--- src/rtl/operand_fetch_if.sv ---
// operand_fetch_if: handshake and payload bundle around the operand fetch stage.
//   Decode side : in_valid/in_ready, in_pc, in_imm, in_ctrl, in_rs1/in_rs2,
//                 in_use_rs1/in_use_rs2, in_rd
//   Execute side: out_valid/out_ready, out_pc, out_imm, out_ctrl, out_rd,
//                 out_op1/out_op2
// The slave modport is the operand fetch stage itself; the master modport is
// the surrounding pipeline (decode producing, execute consuming).
interface operand_fetch_if #(
    parameter int XLEN   = 64,
    parameter int CTRL_W = 32
);
    logic              in_valid;
    logic              in_ready;
    logic [XLEN-1:0]   in_pc;
    logic [XLEN-1:0]   in_imm;
    logic [CTRL_W-1:0] in_ctrl;
    logic [4:0]        in_rs1;
    logic [4:0]        in_rs2;
    logic              in_use_rs1;
    logic              in_use_rs2;
    logic [4:0]        in_rd;

    logic              out_valid;
    logic              out_ready;
    logic [XLEN-1:0]   out_pc;
    logic [XLEN-1:0]   out_imm;
    logic [CTRL_W-1:0] out_ctrl;
    logic [4:0]        out_rd;
    logic [XLEN-1:0]   out_op1;
    logic [XLEN-1:0]   out_op2;

    modport master (
        output in_valid, in_pc, in_imm, in_ctrl, in_rs1, in_rs2,
               in_use_rs1, in_use_rs2, in_rd, out_ready,
        input  in_ready, out_valid, out_pc, out_imm, out_ctrl, out_rd,
               out_op1, out_op2
    );

    modport slave (
        input  in_valid, in_pc, in_imm, in_ctrl, in_rs1, in_rs2,
               in_use_rs1, in_use_rs2, in_rd, out_ready,
        output in_ready, out_valid, out_pc, out_imm, out_ctrl, out_rd,
               out_op1, out_op2
    );
endinterface

--- src/rtl/operand_fetch.sv ---
// operand_fetch: decode -> execute stage of the RV64 core.
// Reads the integer register file, forwards from EX (highest priority) and MEM,
// stalls decode on load-use / pending-data hazards, and holds the selected
// operands in a single-entry output register toward execute.
// Ports:
//   clk, rst            clock, synchronous active-high reset
//   bus                 decode/execute handshakes and payload (slave side)
//   rf_raddr1/2         register file read addresses (combinational)
//   rf_rdata1/2         register file read data (combinational)
//   ex_fwd_*            EX-stage forwarding source
//   mem_fwd_*           MEM-stage forwarding source
//   flush               squash held instruction, block acceptance
//   stall_cnt           saturating count of hazard-stall cycles
module operand_fetch #(
    parameter int XLEN   = 64,
    parameter int CTRL_W = 32,
    parameter int CNT_W  = 32
) (
    input  logic              clk,
    input  logic              rst,
    operand_fetch_if.slave    bus,
    output logic [4:0]        rf_raddr1,
    output logic [4:0]        rf_raddr2,
    input  logic [XLEN-1:0]   rf_rdata1,
    input  logic [XLEN-1:0]   rf_rdata2,
    input  logic              ex_fwd_valid,
    input  logic [4:0]        ex_fwd_rd,
    input  logic              ex_fwd_is_load,
    input  logic [XLEN-1:0]   ex_fwd_data,
    input  logic              mem_fwd_valid,
    input  logic [4:0]        mem_fwd_rd,
    input  logic              mem_fwd_data_ok,
    input  logic [XLEN-1:0]   mem_fwd_data,
    input  logic              flush,
    output logic [CNT_W-1:0]  stall_cnt
);

    logic              ex_hit1_s;
    logic              ex_hit2_s;
    logic              mem_hit1_s;
    logic              mem_hit2_s;
    logic              haz1_s;
    logic              haz2_s;
    logic              hazard_s;
    logic              in_ready_s;
    logic              accept_s;
    logic [XLEN-1:0]   op1_s;
    logic [XLEN-1:0]   op2_s;

    logic              out_valid_r;
    logic [XLEN-1:0]   out_pc_r;
    logic [XLEN-1:0]   out_imm_r;
    logic [CTRL_W-1:0] out_ctrl_r;
    logic [4:0]        out_rd_r;
    logic [XLEN-1:0]   out_op1_r;
    logic [XLEN-1:0]   out_op2_r;
    logic [CNT_W-1:0]  stall_cnt_r;

    assign rf_raddr1 = bus.in_rs1;
    assign rf_raddr2 = bus.in_rs2;

    // x0 never matches a producer, so forwarding and hazards ignore it.
    assign ex_hit1_s  = (bus.in_rs1 != 5'd0) && ex_fwd_valid  && (ex_fwd_rd  == bus.in_rs1);
    assign ex_hit2_s  = (bus.in_rs2 != 5'd0) && ex_fwd_valid  && (ex_fwd_rd  == bus.in_rs2);
    assign mem_hit1_s = (bus.in_rs1 != 5'd0) && mem_fwd_valid && (mem_fwd_rd == bus.in_rs1);
    assign mem_hit2_s = (bus.in_rs2 != 5'd0) && mem_fwd_valid && (mem_fwd_rd == bus.in_rs2);

    // A MEM match only matters when EX does not shadow it with a younger write.
    assign haz1_s = bus.in_use_rs1 &&
                    ((ex_hit1_s && ex_fwd_is_load) || (!ex_hit1_s && mem_hit1_s && !mem_fwd_data_ok));
    assign haz2_s = bus.in_use_rs2 &&
                    ((ex_hit2_s && ex_fwd_is_load) || (!ex_hit2_s && mem_hit2_s && !mem_fwd_data_ok));
    assign hazard_s = haz1_s || haz2_s;

    // Ready looks through the output register when EX drains it this cycle.
    assign in_ready_s = !rst && !flush && !hazard_s && (!out_valid_r || bus.out_ready);
    assign accept_s   = bus.in_valid && in_ready_s;

    // rs1 operand select: x0, EX forward, MEM forward, register file.
    always_comb begin
        op1_s = {XLEN{1'b0}};
        if (bus.in_rs1 == 5'd0) begin
            op1_s = {XLEN{1'b0}};
        end else if (ex_hit1_s) begin
            op1_s = ex_fwd_data;
        end else if (mem_hit1_s) begin
            op1_s = mem_fwd_data;
        end else begin
            op1_s = rf_rdata1;
        end
    end

    // rs2 operand select: x0, EX forward, MEM forward, register file.
    always_comb begin
        op2_s = {XLEN{1'b0}};
        if (bus.in_rs2 == 5'd0) begin
            op2_s = {XLEN{1'b0}};
        end else if (ex_hit2_s) begin
            op2_s = ex_fwd_data;
        end else if (mem_hit2_s) begin
            op2_s = mem_fwd_data;
        end else begin
            op2_s = rf_rdata2;
        end
    end

    // Output valid flag: set on accept, cleared on flush or drain.
    always_ff @(posedge clk) begin
        if (rst) begin
            out_valid_r <= 1'b0;
        end else if (accept_s) begin
            out_valid_r <= 1'b1;
        end else if (flush) begin
            out_valid_r <= 1'b0;
        end else if (bus.out_ready) begin
            out_valid_r <= 1'b0;
        end
    end

    // Output payload: loads only on accept, otherwise holds (stable under stall).
    always_ff @(posedge clk) begin
        if (rst) begin
            out_pc_r   <= {XLEN{1'b0}};
            out_imm_r  <= {XLEN{1'b0}};
            out_ctrl_r <= {CTRL_W{1'b0}};
            out_rd_r   <= 5'd0;
            out_op1_r  <= {XLEN{1'b0}};
            out_op2_r  <= {XLEN{1'b0}};
        end else if (accept_s) begin
            out_pc_r   <= bus.in_pc;
            out_imm_r  <= bus.in_imm;
            out_ctrl_r <= bus.in_ctrl;
            out_rd_r   <= bus.in_rd;
            out_op1_r  <= op1_s;
            out_op2_r  <= op2_s;
        end
    end

    // Saturating hazard-stall counter; sticks at all-ones.
    always_ff @(posedge clk) begin
        if (rst) begin
            stall_cnt_r <= {CNT_W{1'b0}};
        end else if (bus.in_valid && hazard_s && !flush && (stall_cnt_r != {CNT_W{1'b1}})) begin
            stall_cnt_r <= stall_cnt_r + {{(CNT_W-1){1'b0}}, 1'b1};
        end
    end

    assign bus.in_ready  = in_ready_s;
    assign bus.out_valid = out_valid_r;
    assign bus.out_pc    = out_pc_r;
    assign bus.out_imm   = out_imm_r;
    assign bus.out_ctrl  = out_ctrl_r;
    assign bus.out_rd    = out_rd_r;
    assign bus.out_op1   = out_op1_r;
    assign bus.out_op2   = out_op2_r;
    assign stall_cnt     = stall_cnt_r;

endmodule

--- src/flat_wrapper.sv ---
// flat-port wrapper written by rule: the top's interface ports become plain ports
module operand_fetch_flat 
#(
    parameter int XLEN   = 64,
    parameter int CTRL_W = 32,
    parameter int CNT_W  = 32
)
  (clk, rst, rf_raddr1, rf_raddr2, rf_rdata1, rf_rdata2, ex_fwd_valid, ex_fwd_rd, ex_fwd_is_load, ex_fwd_data, mem_fwd_valid, mem_fwd_rd, mem_fwd_data_ok, mem_fwd_data, flush, stall_cnt, bus_in_valid, bus_in_pc, bus_in_imm, bus_in_ctrl, bus_in_rs1, bus_in_rs2, bus_in_use_rs1, bus_in_use_rs2, bus_in_rd, bus_out_ready, bus_in_ready, bus_out_valid, bus_out_pc, bus_out_imm, bus_out_ctrl, bus_out_rd, bus_out_op1, bus_out_op2);
  operand_fetch_if #(.XLEN(XLEN), .CTRL_W(CTRL_W)) bus_i ();
  input  logic clk;
  input  logic rst;
  output logic [4:0] rf_raddr1;
  output logic [4:0] rf_raddr2;
  input  logic [XLEN-1:0] rf_rdata1;
  input  logic [XLEN-1:0] rf_rdata2;
  input  logic ex_fwd_valid;
  input  logic [4:0] ex_fwd_rd;
  input  logic ex_fwd_is_load;
  input  logic [XLEN-1:0] ex_fwd_data;
  input  logic mem_fwd_valid;
  input  logic [4:0] mem_fwd_rd;
  input  logic mem_fwd_data_ok;
  input  logic [XLEN-1:0] mem_fwd_data;
  input  logic flush;
  output logic [CNT_W-1:0] stall_cnt;
  input wire logic [$bits(bus_i.in_valid)-1:0] bus_in_valid;
  input wire logic [$bits(bus_i.in_pc)-1:0] bus_in_pc;
  input wire logic [$bits(bus_i.in_imm)-1:0] bus_in_imm;
  input wire logic [$bits(bus_i.in_ctrl)-1:0] bus_in_ctrl;
  input wire logic [$bits(bus_i.in_rs1)-1:0] bus_in_rs1;
  input wire logic [$bits(bus_i.in_rs2)-1:0] bus_in_rs2;
  input wire logic [$bits(bus_i.in_use_rs1)-1:0] bus_in_use_rs1;
  input wire logic [$bits(bus_i.in_use_rs2)-1:0] bus_in_use_rs2;
  input wire logic [$bits(bus_i.in_rd)-1:0] bus_in_rd;
  input wire logic [$bits(bus_i.out_ready)-1:0] bus_out_ready;
  output wire logic [$bits(bus_i.in_ready)-1:0] bus_in_ready;
  output wire logic [$bits(bus_i.out_valid)-1:0] bus_out_valid;
  output wire logic [$bits(bus_i.out_pc)-1:0] bus_out_pc;
  output wire logic [$bits(bus_i.out_imm)-1:0] bus_out_imm;
  output wire logic [$bits(bus_i.out_ctrl)-1:0] bus_out_ctrl;
  output wire logic [$bits(bus_i.out_rd)-1:0] bus_out_rd;
  output wire logic [$bits(bus_i.out_op1)-1:0] bus_out_op1;
  output wire logic [$bits(bus_i.out_op2)-1:0] bus_out_op2;
  assign bus_i.in_valid = bus_in_valid;
  assign bus_i.in_pc = bus_in_pc;
  assign bus_i.in_imm = bus_in_imm;
  assign bus_i.in_ctrl = bus_in_ctrl;
  assign bus_i.in_rs1 = bus_in_rs1;
  assign bus_i.in_rs2 = bus_in_rs2;
  assign bus_i.in_use_rs1 = bus_in_use_rs1;
  assign bus_i.in_use_rs2 = bus_in_use_rs2;
  assign bus_i.in_rd = bus_in_rd;
  assign bus_i.out_ready = bus_out_ready;
  assign bus_in_ready = bus_i.in_ready;
  assign bus_out_valid = bus_i.out_valid;
  assign bus_out_pc = bus_i.out_pc;
  assign bus_out_imm = bus_i.out_imm;
  assign bus_out_ctrl = bus_i.out_ctrl;
  assign bus_out_rd = bus_i.out_rd;
  assign bus_out_op1 = bus_i.out_op1;
  assign bus_out_op2 = bus_i.out_op2;
  operand_fetch #(.XLEN(XLEN), .CTRL_W(CTRL_W), .CNT_W(CNT_W)) u_core (.clk(clk), .rst(rst), .bus(bus_i), .rf_raddr1(rf_raddr1), .rf_raddr2(rf_raddr2), .rf_rdata1(rf_rdata1), .rf_rdata2(rf_rdata2), .ex_fwd_valid(ex_fwd_valid), .ex_fwd_rd(ex_fwd_rd), .ex_fwd_is_load(ex_fwd_is_load), .ex_fwd_data(ex_fwd_data), .mem_fwd_valid(mem_fwd_valid), .mem_fwd_rd(mem_fwd_rd), .mem_fwd_data_ok(mem_fwd_data_ok), .mem_fwd_data(mem_fwd_data), .flush(flush), .stall_cnt(stall_cnt));
endmodule
--- config.mk ---
export PLATFORM = asap7
export DESIGN_NAME = operand_fetch_flat
export DESIGN_NICKNAME = d
export VERILOG_FILES = /design/src/rtl/operand_fetch_if.sv /design/src/rtl/operand_fetch.sv /design/src/flat_wrapper.sv
export SDC_FILE = /design/constraint.sdc
export NUM_CORES = 1
export LEC_CHECK = 0
export BUFFER_PORTS_ARGS = -buffer_cell BUFx2_ASAP7_75t_R
export CAP_MARGIN = 10
export CORE_MARGIN = 3
export CORE_UTILIZATION = 45
export CORNER = TC
export DETAILED_ROUTE_END_ITERATION = 8
export PLACE_DENSITY = 0.74
export SLEW_MARGIN = 20
export SYNTH_ARGS = -nofsm -noshare
export SYNTH_HDL_FRONTEND = slang
export SYNTH_SLANG_ARGS = --single-unit
--- constraint.sdc ---
# times in ps, capacitances in fF
create_clock -name clk -period 1115 [get_ports clk]
set_input_delay 55.75 -clock clk [delete_from_list [all_inputs] [get_ports clk]]
set_output_delay 55.75 -clock clk [all_outputs]
set_load 2 [all_outputs]
==> summary.md, run 1 <==
| Metric | Value |
|---|---|
| Part of the power in registers | 0.450 |
| Post-synth ARST share | 0 |
| Fin Clk Skew | just under 9 ps |
| Iter 0 DRT Violations | around 570 |
| Average size of a mapped cell | 0.121 um2 |
| # DRC | 0 |
| Combinational share of power | 0.233 |
| Starting Density | 0.460 |
| First-pass detailed-route iteration total | 4 |
| TritonCTS clock tree | built |
| Final hold slack | 11.8 ps |
| Worst setup margin | 526 ps |
| Crit path required time | 1059 ps |
| Total wire length | 9930 um |
| Top Ports | 789 |
| Synth Flop Type | DFFHQNx1 |
| Status | completed |
| Final Cell Area | 329 um2 |
| # nets final | around 3400 |
| Height of the die | 29.9 um |
| Final setup TNS | 0 ps |
| Area Overhead vs Synth | 27.6% |
| CP Capture Type | primary output |
| Pint | approximately 0.63 mW |
| RR Startpoint | u_core.bus.out_valid |
| Fin crit share | 0.529 |
| Post-placement cell area | 306 um2 |
| Number of global-route vias before repair | 21220 |
| Row cnt | 87 |
| Post-DRT Antenna Nets | 0 |
| Reg2reg end | u_core.bus.out_pc[49] |
| Sequential-to-total area share from yosys stat | 0.369 |
| Netlist cell types | 30 |
| Antenna cells | 0 |
| Reg clk slew, reported paths | 18 ps |
| Unrepaired setup endpoints after global routing | false |
| Warnings from Yosys | 1 |
| Worst min path class | primary input to flip-flop |
| NetSw | 0.236 mW |
| Ranking of synthesized cells by area | DFFHQNx1 37%, OA21x2 15%, OA211x2 8.5%, OAI21x1 6.8%, NAND2x1 5.8% |
| Slew margin rel. | 0.165 |
| Crit path time final | 589 ps |
| Drt wl/cell | 3.16 um |
| Total Routing Usage GR | 0.126 |
| Setup violations, final | 0 |
| Power Density | 2650 mW/mm2 |
| Leak | about 320 nW |
| Post-Route Utilization | 0.587 |
| Cell taking the most area after synthesis | DFFHQNx1 |
| Flops & latches, synth | ~330 |
| DIE AREA | 896 um2 |
| Switching Fraction | 0.271 |
| Fin. Hold Viols | 0 |
| Clock Tree Root | BUFx8 |
| Max Slew Vio Count | 0 |
| Startpoint types | primary input |
| Share of layout cells above drive strength 1 | 0.590 |
| Dpl hpwl | 7740 um |
| Worst-Margin Slew | 267 ps |
| Post-Syn Nets | between 2000 and 3000 |
| Hold Path Sink | u_core.bus.out_ctrl[12] |
| First-pass GRT wire length | 13900 um |
| Clock share of power | 0.317 |
| GRT overflow | 0 |
| Deepest clock path buffer count | 3 |
| Top-count cell post-synth | OA21x2 |
| Peak VDD IR | roughly 1.1 mV |
| Port-buffer cells | 788 |
| Fmax achieved | ~1.7 GHz |
| Die W | 29.9 um |
| Pre-CTS setup slack | between 400 and 500 ps |
| Top cell type's share of synthesized area | 0.369 |
| Max cap viols | 0 |
| Placed insts | 2934 |
| Critical path type | primary input to primary output |
| Worst hold stages | 3 |
| # H-tree levels | 1 |
| Vias post-DR | 23315 |
| Post-synth top cells | 389 x OA21x2, 337 x INVx1, 326 x DFFHQNx1 |
| Critical path arrival | 534 ps |
| Clock Sinks | ~330 |
| Post-Synthesis Cell Area | ~260 um2 |
| Hold path startpoint | bus_in_ctrl[12] |
| Post-synthesis instance total | 2138 |
| Critical path fanouts, max | 65 |
| CORE AREA | 561 um2 |
| Reg2reg setup slack | 632 ps |
| Gpl congestion | 0.632 |
| Worst-Skew Late Latency | 91 ps |
| Largest net degree at the start of global routing | 120 |
| Worst-case reg-to-reg path depth | 9 |
| Post-Layout Cell Count | about 3100 |
| Total clock buffers created by CTS | 20 |
| PnR Total Power | 0.871 mW |
| Vias per inst | 7.42 |
## critical path, cell delays in order
cell and delay, ps:
BUFx2 21, OR5x1 54, OA211x2 45, NAND3x1 15, BUFx3 62, AO31x2 47
AOI22x1 64, BUFx3 73, AND4x1 39, BUFx2 25
## routing by layer
layer  vias to the layer above  routed length [um]  global-route usage  part of all wire
M1                        8746                   -                   -                 -
M6                          20                   1                   0           0.00010
M3                        2113                3840               0.212              0.39
M2                       11999                3070               0.246              0.31
M7                           -                   1                   0           0.00010
M5                          28                 720              0.0510             0.072
M4                         409                2310               0.119              0.23
## sequential cells by signal (all words and copies together) (netlist names)
register	cells
u_core.bus.out_valid	1
u_core.bus.out_imm	64
u_core.bus.out_op1	64
u_core.bus.out_ctrl	32
u_core.bus.out_pc	64
u_core.bus.out_rd	5
u_core.bus.out_op2	64
u_core.stall_cnt	32
## power by group through the flow
stage	Sequential, mW	Clock [mW]	Combinational (mW)
after floorplan	0.401	0	0.122
after CTS	0.392	0.279	0.201
after global placement	0.403	0	0.188
final	0.392	0.276	0.203
after detailed placement	0.403	0	0.189
after global routing	0.393	0.286	0.212
## worst max path at each step
stage	startpoint	to	slack [ps]	cells past startpoint
3_5_place_dp	bus_in_rs1[1]	u_core.bus.out_imm[29]	456	9
2_1_floorplan	bus_in_rs1[1]	bus_in_ready	723	8
3_3_place_gp	bus_in_rs1[1]	u_core.bus.out_pc[60]	460	9
4_1_cts	bus_in_rs1[1]	bus_in_ready	520	10
6_report	bus_in_rs2[1]	bus_in_ready	526	10
5_1_grt	bus_in_rs2[1]	bus_in_ready	523	10
## area by class of cell
cell class / instances / area, um2
Fill cell: 2794 / 232
Multi-Input combinational cell: 1286 / 131
Sequential cell: 326 / 95.1
Timing Repair Buffer: 985 / 74.1
Inverter: 337 / 14.8
Clock buffer: 29 / 7.77
Tap cell: 174 / 5.07
Clock inverter: 5 / 0.758
## cell families after synthesis
logic type / synth area share
AO/OA/AOI/OAI: 0.362
XOR/XNOR: 0.00871
buffers and inverters: 0.121
flip-flops: 0.369
AND/OR/NAND/NOR: 0.139
## cell usage in the layout, fill, tap and decap left out, types with 2 or more instances in the layout
cell	synthesis	layout
BUFx2	160	956
OA21x2	389	389
INVx1	337	336
DFFHQNx1	326	326
OA211x2	187	187
NAND2x1	170	170
OAI21x1	151	151
AND2x2	134	134
AO21x1	132	132
OR3x1	24	24
OR4x1	23	23
BUFx16f	0	22
BUFx3	5	20
OR5x1	13	13
XNOR2x2	12	12
AND3x1	10	10
NOR2x1	8	8
AOI21x1	8	8
AND4x1	5	5
AOI221x1	4	4
NAND3x1	4	4
BUFx10	0	4
OR2x2	3	3
BUFx8	0	3
BUFx4f	12	3
BUFx24	0	3
NOR3x1	2	2
INVx3	0	2
XOR2x2	2	2
AO31x2	2	2
BUFx6f	1	2
## timing repair
action	in CTS	in global routing
setup buffers	0	0
resized for setup	0	0
hold buffers	168	0
endpoints found under the hold margin	166	0
(Power assumes the default switching activity.)
==> run 2, diff against run 1 <==
Clock period 1115 ps to 560 ps, I/O delays scaled along.
==> summary.md, run 2 (synthesis gave the netlist of run 1 again) <==
| Metric | Value |
|---|---|
| Worst min path class | primary input to flip-flop (unchanged) |
| Height of the die | 29.9 um (unchanged) |
| Worst-Skew Late Latency | 89 ps (was 91 ps) |
| Area Overhead vs Synth | 37.6% (was 27.6%) |
| Vias post-DR | 25455 (was 23315) |
| Peak VDD IR | 2.39 mV (was 1.14 mV) |
| Startpoint types | flip-flop (was primary input) |
| Unrepaired setup endpoints after global routing | false (unchanged) |
| Worst-Margin Slew | 283 ps (was 267 ps) |
| Iter 0 DRT Violations | 622 (was 572) |
| Part of the power in registers | 0.441 (was 0.450) |
| Critical path arrival | 542 ps (was 534 ps) |
| PostCTS Resize Cnt | 0 (unchanged) |
| Top Usage Layer GRT | M2 (unchanged) |
| Commonest non-fill, non-tap cells in the layout | 1316 x BUFx2, 389 x OA21x2, 336 x INVx1, 326 x DFFHQNx1, 187 x OA211x2 (was 956 x BUFx2, 389 x OA21x2, 336 x INVx1, 326 x DFFHQNx1, 187 x OA211x2) |
| Crit path time final | 460 ps |
| # nets final | 3771 (was 3408) |
| Antenna cells | 0 (unchanged) |
| CORE AREA | 561 um2 (unchanged) |
| # H-tree levels | 1 (unchanged) |
| Final Cell Area | 355 um2 (was 329 um2) |
| Post-placement cell area | 308 um2 (was 306 um2) |
| Critical path type | flip-flop to flip-flop (was primary input to primary output) |
| Status | completed (unchanged) |
| Drt wl/cell | 3.02 um (was 3.16 um) |
| Power Density | 4990 mW/mm2 (was 2650 mW/mm2) |
| Clock Sinks | 326 (unchanged) |
| NetSw | 0.484 mW (was 0.236 mW) |
| Fin. Hold Viols | 0 (unchanged) |
| Fmax achieved | roughly 2.2 GHz |
| Deepest clock path buffer count | 3 (unchanged) |
| Row cnt | 87 (unchanged) |
| Die W | 29.9 um (unchanged) |
| Top Ports | 789 (unchanged) |
| M3 Usage GRT | 0.238 (was 0.212) |
| Max cap viols | 0 (unchanged) |
| Fin crit share | 0.821 |
| Clock share of power | 0.306 (was 0.317) |
| CP Cell Sequence | OR4x1, OR5x1, OR4x1, NOR2x1, BUFx3, OR5x1, OAI21x1, OA211x2 (was BUFx2, OR5x1, OA211x2, NAND3x1, BUFx3, AO31x2, AOI22x1, BUFx3, AND4x1, BUFx2) |
| Gpl congestion | 0.640 (was 0.632) |
| Largest net degree at the start of global routing | 116 (was 120) |
| Dpl hpwl | 7870 um (was 7740 um) |
| Vias per inst | 7.26 (was 7.42) |
| Total Routing Usage GR | 0.134 (was 0.126) |
| DIE AREA | 896 um2 (unchanged) |
| Number of global-route vias before repair | 23548 (was 21220) |
| Max Slew Vio Count | 0 (unchanged) |
| Fin Clk Skew | 8.41 ps (was 8.95 ps) |
| Combinational share of power | 0.253 (was 0.233) |
| Post-DRT Antenna Nets | 0 (unchanged) |
| Final setup TNS | 0 ps (unchanged) |
| Slew margin rel. | 0.116 (was 0.165) |
| Total clock buffers created by CTS | 19 (was 20) |
| Clock Tree Root | BUFx8 (unchanged) |
| Port-buffer cells | 788 (unchanged) |
| Final hold slack | 4.60 ps (was 11.8 ps) |
| First-pass detailed-route iteration total | 6 (was 4) |
| Critical path fanouts, max | 21 (was 65) |
| Post-Layout Cell Count | 3505 (was 3142) |
| Fill cells | 2462 (was 2794) |
| Pint | 1.29 mW (was 0.635 mW) |
| Crit path required time | 642 ps (was 1059 ps) |
| Switching Fraction | 0.273 (was 0.271) |
| TritonCTS clock tree | built (unchanged) |
| Setup violations, final | 0 (unchanged) |
| M2 Use GR | 0.261 (was 0.246) |
| GRT overflow | 0 (unchanged) |
| Leak | 345 nW (was 320 nW) |
| First-pass GRT wire length | 14900 um (was 13900 um) |
| Slowest-stage cell, CP | NOR2x1 (was BUFx3) |
| # DRC | 0 (unchanged) |
| # Post-CTS Setup Buffers | 0 (unchanged) |
| Most common cell after layout, fill and taps aside | BUFx2 (unchanged) |
| Crit path largest cell delay | 75 ps (was 73 ps) |
| Share of layout cells above drive strength 1 | 0.634 (was 0.590) |
| Total wire length | 10600 um (was 9930 um) |
| M4 GRT Util | 0.110 (was 0.119) |
| Placed insts | 2944 (was 2934) |
| Reg clk slew, reported paths | 18 ps (about the same) |
| CP Capture Type | flip-flop (was primary output) |
| Starting Density | 0.460 (unchanged) |
run 2: power by group through the flow:
stage / combinational [mW] / sequential, mW / clock [mW]
after detailed placement: 0.376 / 0.803 / 0
final: 0.449 / 0.781 / 0.542
after floorplan: 0.243 / 0.799 / 0
after CTS: 0.443 / 0.781 / 0.544
after global routing: 0.466 / 0.782 / 0.561
after global placement: 0.373 / 0.803 / 0
run 2: what timing repair did:
action                                  4_1_cts  5_1_grt
endpoints found under the hold margin       294        1
endpoints found under the setup margin        0        0
hold buffers                                527        1
run 2: worst max-delay path: cells and delay by family, from the launching register on:
| family | cells | cell delay [ps] |
|---|---|---|
| compound gates | 2 | 47 |
| simple gates | 5 | 280 |
| buf+inv | 1 | 52 |
| flops | 1 | 71 |
run 2: per-stage QoR:
stage	setup slack, ps	utilization	power (mW)
after floorplan	193	-	1.04
after global placement	112	0.549	1.18
after detailed placement	106	0.549	1.18
after CTS	107	0.632	1.77
after global routing	87.2	0.633	1.81
final	100	0.633	1.77
run 2: worst paths after layout:
check	from	end	slack [ps]	cells past startpoint
setup / recovery	u_core.stall_cnt[11]	u_core.stall_cnt[22]	100	8
hold / removal	rf_rdata2[47]	u_core.bus.out_op2[47]	5	4
setup reg to reg	u_core.stall_cnt[11]	u_core.stall_cnt[22]	100	8
hold reg to reg	u_core.stall_cnt[31]	u_core.stall_cnt[31]	58	1
run 2: layer usage:
metal,wire length [um],vias to the layer above
M6,6,16
M5,798,34
M3,4300,2408
M4,2310,473
M7,1,-
M1,-,9472
M2,3170,13052
run 2: area by class of cell:
class	count	area, um2	area share
tap	174	5.07	0.0143
timing repair buffer	1349	100	0.282
inverter	337	14.8	0.0416
clock buffer	29	7.68	0.0217
clock inverter	4	0.569	0.00160
sequential	326	95.1	0.268
multi-input combinational	1286	131	0.371
==> run 3, diff against run 2 <==
Settings changed: PLACE_DENSITY 0.74 to 0.77.
Clock period 560 ps to 370 ps, I/O delays scaled along.
==> summary.md, run 3 (synthesis gave the netlist of run 1 again) <==
| Metric | Value |
|---|---|
| Fin. Hold Viols | 0 (unchanged) |
| DIE AREA | 896 um2 (unchanged) |
| CP Cell Sequence | OR4x1, OR5x1, OR4x1, NOR2x1, BUFx10, OR5x1, OA21x2, OA21x2 (was OR4x1, OR5x1, OR4x1, NOR2x1, BUFx3, OR5x1, OAI21x1, OA211x2) |
| Switching Fraction | 0.282 (was 0.273) |
| Fill cells | 2243 (was 2462) |
| First-pass detailed-route iteration total | 5 (was 6) |
| Hold Path Sink | u_core.stall_cnt[17] (was u_core.bus.out_op2[47]) |
| Height of the die | 29.9 um (unchanged) |
| Post-placement cell area | 313 um2 (was 308 um2) |
| Placed insts | 2985 (was 2944) |
| Startpoint types | flip-flop (unchanged) |
| Gpl congestion | 0.605 (was 0.640) |
| Crit path required time | 444 ps (was 642 ps) |
| Worst-Skew Late Latency | 89 ps (about the same) |
| Largest net degree at the start of global routing | 187 (was 116) |
| Peak VDD IR | 4.96 mV (was 2.39 mV) |
| Max cap viols | 0 (unchanged) |
| Area Overhead vs Synth | 44.6% (was 37.6%) |
| Status | completed (unchanged) |
| Starting Density | 0.460 (unchanged) |
| Crit path largest cell delay | 60 ps (was 75 ps) |
| Drt wl/cell | 3.26 um (was 3.02 um) |
| # DRC | 0 (unchanged) |
| Total clock buffers created by CTS | 19 (unchanged) |
| Clock Tree Root | BUFx8 (unchanged) |
| CP Capture Type | flip-flop (unchanged) |
| Post-Layout Cell Count | 3719 (was 3505) |
| Clock Sinks | 326 (unchanged) |
| Worst setup margin | 7.90 ps (was 100 ps) |
| Max Slew Vio Count | 0 (unchanged) |
| Die W | 29.9 um (unchanged) |
| Worst-case reg-to-reg path depth | 8 (unchanged) |
| Leak | 375 nW (was 345 nW) |
| Critical path type | flip-flop to flip-flop (unchanged) |
| Worst hold stages | 4 (unchanged) |
| Clock share of power | 0.301 (was 0.306) |
| Hold path startpoint | bus_in_use_rs1 (was rf_rdata2[47]) |
| Worst-Margin Slew | 241 ps (was 283 ps) |
| Pre-CTS setup slack | -8.62 ps (was 106 ps) |
| Most common cell after layout, fill and taps aside | BUFx2 (unchanged) |
| Antenna cells | 0 (unchanged) |
| Row cnt | 87 (unchanged) |
| Vias per inst | 7.52 (was 7.26) |
| Commonest non-fill, non-tap cells in the layout | 1487 x BUFx2, 389 x OA21x2, 336 x INVx1, 326 x DFFHQNx1, 187 x OA211x2 (was 1316 x BUFx2, 389 x OA21x2, 336 x INVx1, 326 x DFFHQNx1, 187 x OA211x2) |
| Fmax achieved | 2.76 GHz (was 2.17 GHz) |
| Vias post-DR | 27969 (was 25455) |
| Part of the power in registers | 0.431 (was 0.441) |
| # nets final | 3985 (was 3771) |
| Port-buffer cells | 788 (unchanged) |
| Worst min path class | primary input to flip-flop (unchanged) |
| Total Routing Usage GR | 0.147 (was 0.134) |
| RR Startpoint | u_core.stall_cnt[14] (was u_core.stall_cnt[11]) |
| Fin crit share | 0.979 (was 0.821) |
| Slowest-stage cell, CP | DFFHQNx1 (was NOR2x1) |
| Number of global-route vias before repair | 24589 (was 23548) |
| GRT overflow | 0 (unchanged) |
| First-pass GRT wire length | 16200 um (was 14900 um) |
| Total wire length | 12100 um (was 10600 um) |
| Final Cell Area | 373 um2 (was 355 um2) |
| Top Ports | 789 (unchanged) |
| Final setup TNS | 0 ps (unchanged) |
| Power Density | 7360 mW/mm2 (was 4990 mW/mm2) |
| CORE AREA | 561 um2 (unchanged) |
| Fin Clk Skew | 6.00 ps (was 8.41 ps) |
| PnR Total Power | 2.74 mW (was 1.77 mW) |
| Reg clk slew, reported paths | 19 ps (was 18 ps) |
| Setup violations, final | 0 (unchanged) |
| NetSw | 0.772 mW (was 0.484 mW) |
| # H-tree levels | 1 (unchanged) |
| Share of layout cells above drive strength 1 | 0.656 (was 0.634) |
| Combinational share of power | 0.268 (was 0.253) |
| Critical path fanouts, max | 32 (was 21) |
| Crit path time final | 362 ps (was 460 ps) |
| Reg2reg end | u_core.stall_cnt[9] (was u_core.stall_cnt[22]) |
| Iter 0 DRT Violations | 699 (was 622) |
| Slew margin rel. | 0.246 (was 0.116) |
| Dpl hpwl | 8110 um (was 7870 um) |
| Pint | 1.97 mW (was 1.29 mW) |
| Unrepaired setup endpoints after global routing | false (unchanged) |
| Critical path arrival | 436 ps (was 542 ps) |
| Deepest clock path buffer count | 3 (unchanged) |
| TritonCTS clock tree | built (unchanged) |
| Post-DRT Antenna Nets | 0 (unchanged) |
| Reg2reg setup slack | 8 ps (was 100 ps) |
[run 3: cell count changes in the layout (fill, tap and decap cells not counted)]
cell / delta
BUFx10: +2
BUFx2: +171
BUFx24: +3
BUFx3: +25
BUFx4f: -3
BUFx6f: +15
CKINVDCx5p33: -1
INVx5: +2
[run 3: layout make-up]
| cell class | instances | area (um2) | area share |
|---|---|---|---|
| Clock buffer | 28 | 7.48 | 0.0201 |
| Clock inverter | 5 | 0.452 | 0.00121 |
| Inverter | 337 | 14.8 | 0.0396 |
| Multi-Input combinational cell | 1286 | 131 | 0.353 |
| Sequential cell | 326 | 95.1 | 0.255 |
| Tap cell | 174 | 5.07 | 0.0136 |
| Timing Repair Buffer | 1563 | 119 | 0.318 |
[run 3: worst max-delay path: cells and delay by family, from the launching register on]
kind                   cells  cell delay [ps]
AOI/OAI and AO/OA          2               46
buffers and inverters      1               34
DFF                        1               60
and+or+nand+nor            5              205
[run 3: worst max-delay path by stage]
stage	from	to	slack, ps
after CTS	u_core.stall_cnt[14]	u_core.stall_cnt[9]	4
after floorplan	u_core.stall_cnt[11]	u_core.stall_cnt[27]	3
after global routing	u_core.stall_cnt[14]	u_core.stall_cnt[9]	2
after global placement	bus_in_rs2[2]	u_core.bus.out_pc[50]	-2
final	u_core.stall_cnt[14]	u_core.stall_cnt[9]	8
after detailed placement	bus_in_rs2[2]	u_core.bus.out_pc[38]	-9
[run 3: what timing repair did]
action | 4_1_cts | 5_1_grt
hold endpoints to repair | 296 | 65
setup buffers | 0 | 2
hold buffers | 605 | 92
endpoints found under the setup margin | 0 | 3
gates resized for setup | 0 | 1
[run 3: power by group through the flow]
stage / clock, mW / sequential, mW / combinational [mW]
3_3_place_gp: 0 / 1.21 / 0.571
4_1_cts: 0.813 / 1.18 / 0.689
3_5_place_dp: 0 / 1.22 / 0.576
5_1_grt: 0.848 / 1.18 / 0.757
2_1_floorplan: 0 / 1.21 / 0.368
6_report: 0.825 / 1.18 / 0.735
[run 3: layer usage]
layer / GRT usage / wire length, um / vias to the layer above
M6: 0 / 0 / 18
M5: 0.0553 / 854 / 22
M2: 0.270 / 3370 / 14294
M1: - / - / 9900
M4: 0.123 / 2670 / 539
M7: 0.000621 / 6 / -
M3: 0.276 / 5230 / 3196
[run 3: through the flow]
| stage | hold WS, ps | utilization |
|---|---|---|
| floorplan | 30.9 | - |
| global placement | 48.5 | 0.558 |
| detailed placement | 49.8 | 0.558 |
| CTS | -13.5 | 0.651 |
| global route | 0.172 | 0.665 |
| finish | 4.64 | 0.665 |
